File: config.mk
export PLATFORM = asap7
export DESIGN_NAME = bram_acq_writer_flat
export DESIGN_NICKNAME = d
export VERILOG_FILES = /design/src/rtl/bram_acq_writer_pkg.sv /design/src/rtl/bram_acq_writer_if.sv /design/src/rtl/bram_acq_writer_frame_checker.sv /design/src/rtl/bram_acq_writer.sv /design/src/flat_wrapper.sv
export SDC_FILE = /design/constraint.sdc
export NUM_CORES = 1
export LEC_CHECK = 0
export BUFFER_PORTS_ARGS = -buffer_cell BUFx2_ASAP7_75t_R
export CORE_MARGIN = 1.2
export CORE_UTILIZATION = 49
export CORNER = BC
export DETAILED_ROUTE_END_ITERATION = 8
export MAX_ROUTING_LAYER = M5
export PLACE_DENSITY = 0.84
export SKIP_CTS_REPAIR_TIMING = 1
export SLEW_MARGIN = 20
export SYNTH_ARGS = -nofsm -noshare
export SYNTH_HDL_FRONTEND = slang
export SYNTH_SLANG_ARGS = --single-unit
File: constraint.sdc
# times in ps, capacitances in fF
create_clock -name clk -period 200 [get_ports clk]
set_clock_uncertainty 5 [all_clocks]
set_input_delay 10 -clock clk [delete_from_list [all_inputs] [get_ports clk]]
set_output_delay 10 -clock clk [all_outputs]
set_load 3 [all_outputs]
File: src/rtl/bram_acq_writer_pkg.sv
`default_nettype none
// ============================================================================
// Module   : bram_acq_writer_pkg
// Purpose  : Shared state encoding and BRAM constants for the acquisition writer.
// Revision : 1.0  initial release
// ============================================================================
package bram_acq_writer_pkg;

  localparam logic [1:0] ST_IDLE     = 2'd0;
  localparam logic [1:0] ST_WAIT_SOF = 2'd1;
  localparam logic [1:0] ST_CAPTURE  = 2'd2;
  localparam logic [1:0] ST_DONE     = 2'd3;

  localparam int         BYTE_SHIFT  = 2;
  localparam logic [3:0] WE_ALL      = 4'hF;

endpackage
`default_nettype wire

File: src/rtl/bram_acq_writer_if.sv
`default_nettype none
// ============================================================================
// Module   : bram_acq_writer_if
// Purpose  : FFT stream input and BRAM write port bundled for the writer.
// Revision : 1.0  initial release
// ============================================================================
interface bram_acq_writer_if #(
  parameter int DATA_W = 32
);

  logic [DATA_W-1:0] s_axis_tdata;
  logic              s_axis_tvalid;
  logic              s_axis_tlast;
  logic              s_axis_tready;
  logic [31:0]       bram_addr;
  logic [DATA_W-1:0] bram_din;
  logic [3:0]        bram_we;
  logic              bram_en;

  modport master (
    output s_axis_tdata, s_axis_tvalid, s_axis_tlast,
    input  s_axis_tready,
    input  bram_addr, bram_din, bram_we, bram_en
  );

  modport slave (
    input  s_axis_tdata, s_axis_tvalid, s_axis_tlast,
    output s_axis_tready,
    output bram_addr, bram_din, bram_we, bram_en
  );

endinterface
`default_nettype wire

File: src/rtl/bram_acq_writer_frame_checker.sv
`default_nettype none
// ============================================================================
// Module   : acq_frame_checker
// Purpose  : Tracks frame position of captured beats; flags misplaced tlast.
// Revision : 1.0  initial release
// ============================================================================
module acq_frame_checker #(
  parameter int FRAME_LEN = 1024
) (
  input  wire logic clk,
  input  wire logic rst,
  input  wire logic clear,
  input  wire logic beat,
  input  wire logic tlast,
  output logic      sync_err
);

  localparam int CNT_W = (FRAME_LEN > 1) ? $clog2(FRAME_LEN) : 1;

  logic [CNT_W-1:0] cnt_q, cnt_d;
  logic             err_q, err_d;
  logic             at_end;

  assign at_end = (cnt_q == CNT_W'(FRAME_LEN - 1));

  always_comb begin
    cnt_d = cnt_q;
    err_d = err_q;
    if (clear) begin
      cnt_d = '0;
      err_d = 1'b0;
    end else if (beat) begin
      // No realignment: a mismatch is recorded but the count keeps its phase.
      if (tlast != at_end) err_d = 1'b1;
      cnt_d = at_end ? '0 : cnt_q + 1'b1;
    end
  end

  always_ff @(posedge clk) begin
    if (rst) begin
      cnt_q <= '0;
      err_q <= 1'b0;
    end else begin
      cnt_q <= cnt_d;
      err_q <= err_d;
    end
  end

  assign sync_err = err_q;

endmodule
`default_nettype wire

File: src/rtl/bram_acq_writer.sv
`default_nettype none
// ============================================================================
// Module   : bram_acq_writer
// Purpose  : Arms on a GPIO edge, waits for a frame boundary, writes DEPTH words.
// Revision : 1.0  initial release
// ============================================================================
module bram_acq_writer
  import bram_acq_writer_pkg::*;
#(
  parameter int DEPTH     = 1024,
  parameter int ADDR_W    = 10,
  parameter int DATA_W    = 32,
  parameter int FRAME_LEN = 1024
) (
  input  wire logic         clk,
  input  wire logic         rst,
  input  wire logic         arm,
  bram_acq_writer_if.slave  bus,
  output logic [31:0]       status,
  output logic              busy,
  output logic              done,
  output logic              sync_err
);

  logic [1:0]        state_q, state_d;
  logic [31:0]       status_q, status_d;
  logic [31:0]       addr_q, addr_d;
  logic [DATA_W-1:0] din_q, din_d;
  logic [3:0]        we_q, we_d;
  logic              arm_q;
  logic              tready_q;
  logic              arm_rise;
  logic              beat;
  logic              wr_beat;
  logic              chk_clear;

  assign arm_rise = arm & ~arm_q;
  assign beat     = bus.s_axis_tvalid;

  always_comb begin
    state_d   = state_q;
    status_d  = status_q;
    addr_d    = addr_q;
    din_d     = din_q;
    we_d      = '0;
    wr_beat   = 1'b0;
    chk_clear = 1'b0;
    case (state_q)
      ST_IDLE: begin
        if (arm_rise) begin
          status_d  = '0;
          chk_clear = 1'b1;
          state_d   = ST_WAIT_SOF;
        end
      end
      ST_WAIT_SOF: begin
        if (!arm)                            state_d = ST_IDLE;
        else if (beat && bus.s_axis_tlast)   state_d = ST_CAPTURE;
      end
      ST_CAPTURE: begin
        if (!arm) begin
          state_d = ST_IDLE;
        end else if (beat) begin
          wr_beat  = 1'b1;
          we_d     = WE_ALL;
          addr_d   = {{(32-ADDR_W-BYTE_SHIFT){1'b0}}, status_q[ADDR_W-1:0], {BYTE_SHIFT{1'b0}}};
          din_d    = bus.s_axis_tdata;
          status_d = status_q + 32'd1;
          if (status_q == 32'(DEPTH - 1)) state_d = ST_DONE;
        end
      end
      ST_DONE: begin
        if (!arm) state_d = ST_IDLE;
      end
      default: state_d = ST_IDLE;
    endcase
  end

  always_ff @(posedge clk) begin
    if (rst) begin
      state_q  <= ST_IDLE;
      status_q <= '0;
      addr_q   <= '0;
      din_q    <= '0;
      we_q     <= '0;
      // Treat arm as already seen so a level held through reset is not an edge.
      arm_q    <= 1'b1;
      tready_q <= 1'b0;
    end else begin
      state_q  <= state_d;
      status_q <= status_d;
      addr_q   <= addr_d;
      din_q    <= din_d;
      we_q     <= we_d;
      arm_q    <= arm;
      tready_q <= 1'b1;
    end
  end

  acq_frame_checker #(
    .FRAME_LEN (FRAME_LEN)
  ) u_frame_checker (
    .clk      (clk),
    .rst      (rst),
    .clear    (chk_clear),
    .beat     (wr_beat),
    .tlast    (bus.s_axis_tlast),
    .sync_err (sync_err)
  );

  assign bus.s_axis_tready = tready_q;
  assign bus.bram_addr     = addr_q;
  assign bus.bram_din      = din_q;
  assign bus.bram_we       = we_q;
  assign bus.bram_en       = |we_q;
  assign status            = status_q;
  assign busy              = (state_q == ST_WAIT_SOF) || (state_q == ST_CAPTURE);
  assign done              = (state_q == ST_DONE);

endmodule
`default_nettype wire

File: src/flat_wrapper.sv
// flat-port wrapper written by rule: the top's interface ports become plain ports
module bram_acq_writer_flat import bram_acq_writer_pkg::*;
#(
  parameter int DEPTH     = 1024,
  parameter int ADDR_W    = 10,
  parameter int DATA_W    = 32,
  parameter int FRAME_LEN = 1024
)
  (clk, rst, arm, status, busy, done, sync_err, bus_s_axis_tdata, bus_s_axis_tvalid, bus_s_axis_tlast, bus_s_axis_tready, bus_bram_addr, bus_bram_din, bus_bram_we, bus_bram_en);
  bram_acq_writer_if #(.DATA_W(DATA_W)) bus_i ();
  input  wire logic clk;
  input  wire logic rst;
  input  wire logic arm;
  output logic [31:0] status;
  output logic busy;
  output logic done;
  output logic sync_err;
  input wire logic [$bits(bus_i.s_axis_tdata)-1:0] bus_s_axis_tdata;
  input wire logic [$bits(bus_i.s_axis_tvalid)-1:0] bus_s_axis_tvalid;
  input wire logic [$bits(bus_i.s_axis_tlast)-1:0] bus_s_axis_tlast;
  output wire logic [$bits(bus_i.s_axis_tready)-1:0] bus_s_axis_tready;
  output wire logic [$bits(bus_i.bram_addr)-1:0] bus_bram_addr;
  output wire logic [$bits(bus_i.bram_din)-1:0] bus_bram_din;
  output wire logic [$bits(bus_i.bram_we)-1:0] bus_bram_we;
  output wire logic [$bits(bus_i.bram_en)-1:0] bus_bram_en;
  assign bus_i.s_axis_tdata = bus_s_axis_tdata;
  assign bus_i.s_axis_tvalid = bus_s_axis_tvalid;
  assign bus_i.s_axis_tlast = bus_s_axis_tlast;
  assign bus_s_axis_tready = bus_i.s_axis_tready;
  assign bus_bram_addr = bus_i.bram_addr;
  assign bus_bram_din = bus_i.bram_din;
  assign bus_bram_we = bus_i.bram_we;
  assign bus_bram_en = bus_i.bram_en;
  bram_acq_writer #(.DEPTH(DEPTH), .ADDR_W(ADDR_W), .DATA_W(DATA_W), .FRAME_LEN(FRAME_LEN)) u_core (.clk(clk), .rst(rst), .arm(arm), .bus(bus_i), .status(status), .busy(busy), .done(done), .sync_err(sync_err));
endmodule
==> flow_metrics.py <==
metrics = {
    "route": {
        "route.detailed.drc": 0,
        "post_drt_via_cell_ratio": 6.78,
        "ant_nets": 0,
        "vias": 5514,
        "drtIter0Drc": 89,
        "routed_wl_um": 1580,
        "wl_per_cell_um": 1.94,
        "dr.pass1.iters": 4,
    },
    "cells_and_area": {
        "nets": 761,
        "diodes": 0,
        "area_delta_synth_final_pct": 29.2,
        "drive_gt1_share_pct": 50.1,
    },
    "critical_path": {
        "rrSetupSlack_ps": 3,
        "cp-start-kind": "register",
        "cp-end-kind": "register",
        "cp.arrival_ps": 240,
        "reg2reg_from": "u_core.status[0]",
        "cp.required_ps": 244,
        "crit_fanout": 6,
        "crit_type": "register to register",
        "reg2regPathDepth": 6,
        "reg2reg_to": "u_core.status[21]",
    },
    "logic_synthesis": {
        "yosys.area.top_type": "DFFHQNx1",
        "yosys_warnings": 1,
        "netlist_area_um2": 65.9,
        "synthFlopType": "DFFHQNx1",
        "synthCells": 533,
        "synth.distinct_cells": 28,
        "syn_area_per_cell_um2": 0.124,
        "async_flop_share_pct": 0,
        "ys_top_cells_by_count": "DFFHQNx1 (90), INVx1 (90), BUFx2 (51)",
        "yosysSeqAreaShare_pct": 39.8,
        "synth.top_cell.area_share_pct": 39.8,
        "ys_ff_latch": 90,
        "synth_area_leaders": "DFFHQNx1 (40%), OA211x2 (7.8%), INVx1 (6.0%)",
    },
    "sta": {
        "rsz0062_at_grt": "no",
        "clock.fmax_mhz": 5080,
        "maxSlewHeadroom_pct": 75.1,
        "tns_ps": 0,
        "min_period_ps": 197,
        "setup_viol": 0,
        "period_share_pct": 98.4,
        "tightest_slew_ps": 79.5,
        "whs_ps": 2.81,
        "finalHoldViolCount": 0,
        "slew_violations": 0,
    },
    "floorplan": {
        "initial_core_util_pct": 50.3,
        "core_area_um2": 131,
        "rows": 42,
        "io_pins": 142,
        "die_x_um": 14.0,
        "fp.dieArea_um2": 196,
        "fp.dieH_um": 14.0,
    },
    "power": {
        "p_leak_nw": 61.1,
        "p_per_area_nw_per_um2": 16300,
        "seq_power_share_pct": 48.9,
        "irDropWorstVdd_v": 0.00740,
        "switching_share_pct": 22.5,
        "total_power_mw": 1.39,
        "clockPowerShare_pct": 43.9,
        "p_int_mw": 1.08,
        "combPwrFrac_pct": 7.2,
        "switching_power_uw": 313,
    },
    "min_path": {
        "hp-class": "primary input to register",
        "holdPathEnd": "u_core.bus.bram_din[30]",
        "hold_depth": 4,
        "hp-start": "bus_s_axis_tdata[30]",
    },
    "grt": {
        "grt_start_max_net_pins": 46,
        "grt_overflow": 0,
        "grt_pass1_wl_um": 2350,
        "track_usage_pct": 11.9,
        "grt_pass1_vias": 4937,
    },
    "cts": {
        "cts_root_buf": "BUFx4",
        "cts_buffers": 9,
        "cts.path.max_buffers": 2,
        "htreeDepth": 3,
        "clock_latency_ps": 48,
        "cts_tree": "built",
        "clkSlewWorstSetupHoldPaths_ps": 22,
        "clkSinkCount": 90,
    },
    "place": {
        "gp_congestion": 0.652,
        "hpwl_um": 1150,
        "io_buffers": 119,
    },
    "outcome": {
        "status": "finished clean",
    },
    "job": {
        "max-cap-violations": 0,
    },
}
-- worst max-delay path, cell delays in order (launching register included) --
cell and delay, ps:
DFFHQNx1 41, OR3x2 29, OR3x2 32, OR3x2 35
BUFx3 20, OA31x2 17, OA21x2 16
-- cells in the final DEF (no fill, tap or decap), types with 2 or more instances in the layout --
master	netlist	routed
TIELOx1	1	22
NOR2x1	16	16
NOR3x1	6	5
OR3x2	2	3
AND2x2	7	7
CKINVDCx5p33	0	2
OR4x1	19	18
BUFx6f	4	7
OR2x2	43	43
DFFHQNx1	90	89
OA21x2	13	13
AND3x1	26	26
AO31x2	5	5
XNOR2x2	5	5
BUFx3	3	50
BUFx4	0	9
AO21x1	12	12
INVx1	90	90
OA31x2	6	6
AND5x1	7	7
AND4x1	9	9
BUFx24	0	3
OA211x2	44	44
OAI21x1	8	8
BUFx2	51	159
NAND2x1	17	17
XOR2x2	4	4
OR3x1	30	30
OR5x1	13	13
-- routing by layer --
layer,global-route usage [%],wire length [µm],vias up
M5,3.26,65,0
M3,18.1,730,458
M4,2.27,190,81
M2,21.1,593,2834
M1,-,-,2141
M7,-,0,-
M6,-,0,0
-- per-stage QoR --
| stage | util, % | area, µm² | worst slack [ps] | std cells |
|---|---|---|---|---|
| after floorplan | - | 66.9 | -14.7 | 554 |
| after global placement | 59.9 | 78.5 | 3.57 | 753 |
| after detailed placement | 59.9 | 78.5 | 1.17 | 753 |
| after CTS | 62.3 | 81.7 | -0.151 | 769 |
| after global routing | 65.0 | 85.1 | 0.461 | 813 |
| final | 65.0 | 85.1 | 3.22 | 813 |
-- cell families after synthesis --
logic type,synth area share (%)
AO/OA/AOI/OAI,16.9
XOR/XNOR,2.19
buffers and inverters,12.9
flip-flops,39.8
other,0.0664
AND/OR/NAND/NOR,28.1
-- power groups by stage --
stage / Clock, mW / Sequential, mW / Combinational [mW]
floorplan: 0 / 0.708 / 0.0611
detailed placement: 0 / 0.708 / 0.0797
global placement: 0 / 0.708 / 0.0788
CTS: 0.614 / 0.680 / 0.0799
global route: 0.630 / 0.680 / 0.104
finish: 0.611 / 0.680 / 0.0996
-- registers in the layout, summed over array words and instances, names as in the netlist --
register	flops
u_core.arm_q	1
u_core.bus.bram_addr	10
u_core.bus.bram_din	32
u_core.bus.bram_we	1
u_core.bus.s_axis_tready	1
u_core.state_q	2
u_core.status	32
u_core.u_frame_checker.cnt_q	10
u_core.u_frame_checker.sync_err	1
-- final cells by class --
cell class | count | area, µm²
fill | 602 | 45.9
multi-input combinational | 295 | 31.4
sequential | 90 | 26.3
timing repair buffer | 216 | 17.0
inverter | 90 | 3.94
clock buffer | 13 | 2.46
tap | 84 | 2.45
tie | 22 | 0.962
clock inverter | 3 | 0.714
-- worst max-delay path by stage --
stage | startpoint | to | slack [ps] | depth (start not counted)
floorplan | u_core.status[1] | u_core.status[23] | -15 | 6
global placement | u_core.status[0] | u_core.status[27] | 4 | 6
detailed placement | u_core.status[0] | u_core.status[21] | 1 | 6
CTS | u_core.status[0] | u_core.status[22] | -0.2 | 6
global route | u_core.status[1] | u_core.status[24] | 0.5 | 6
finish | u_core.status[0] | u_core.status[21] | 3 | 6
No activity file was read; power rests on OpenSTA's default activity.
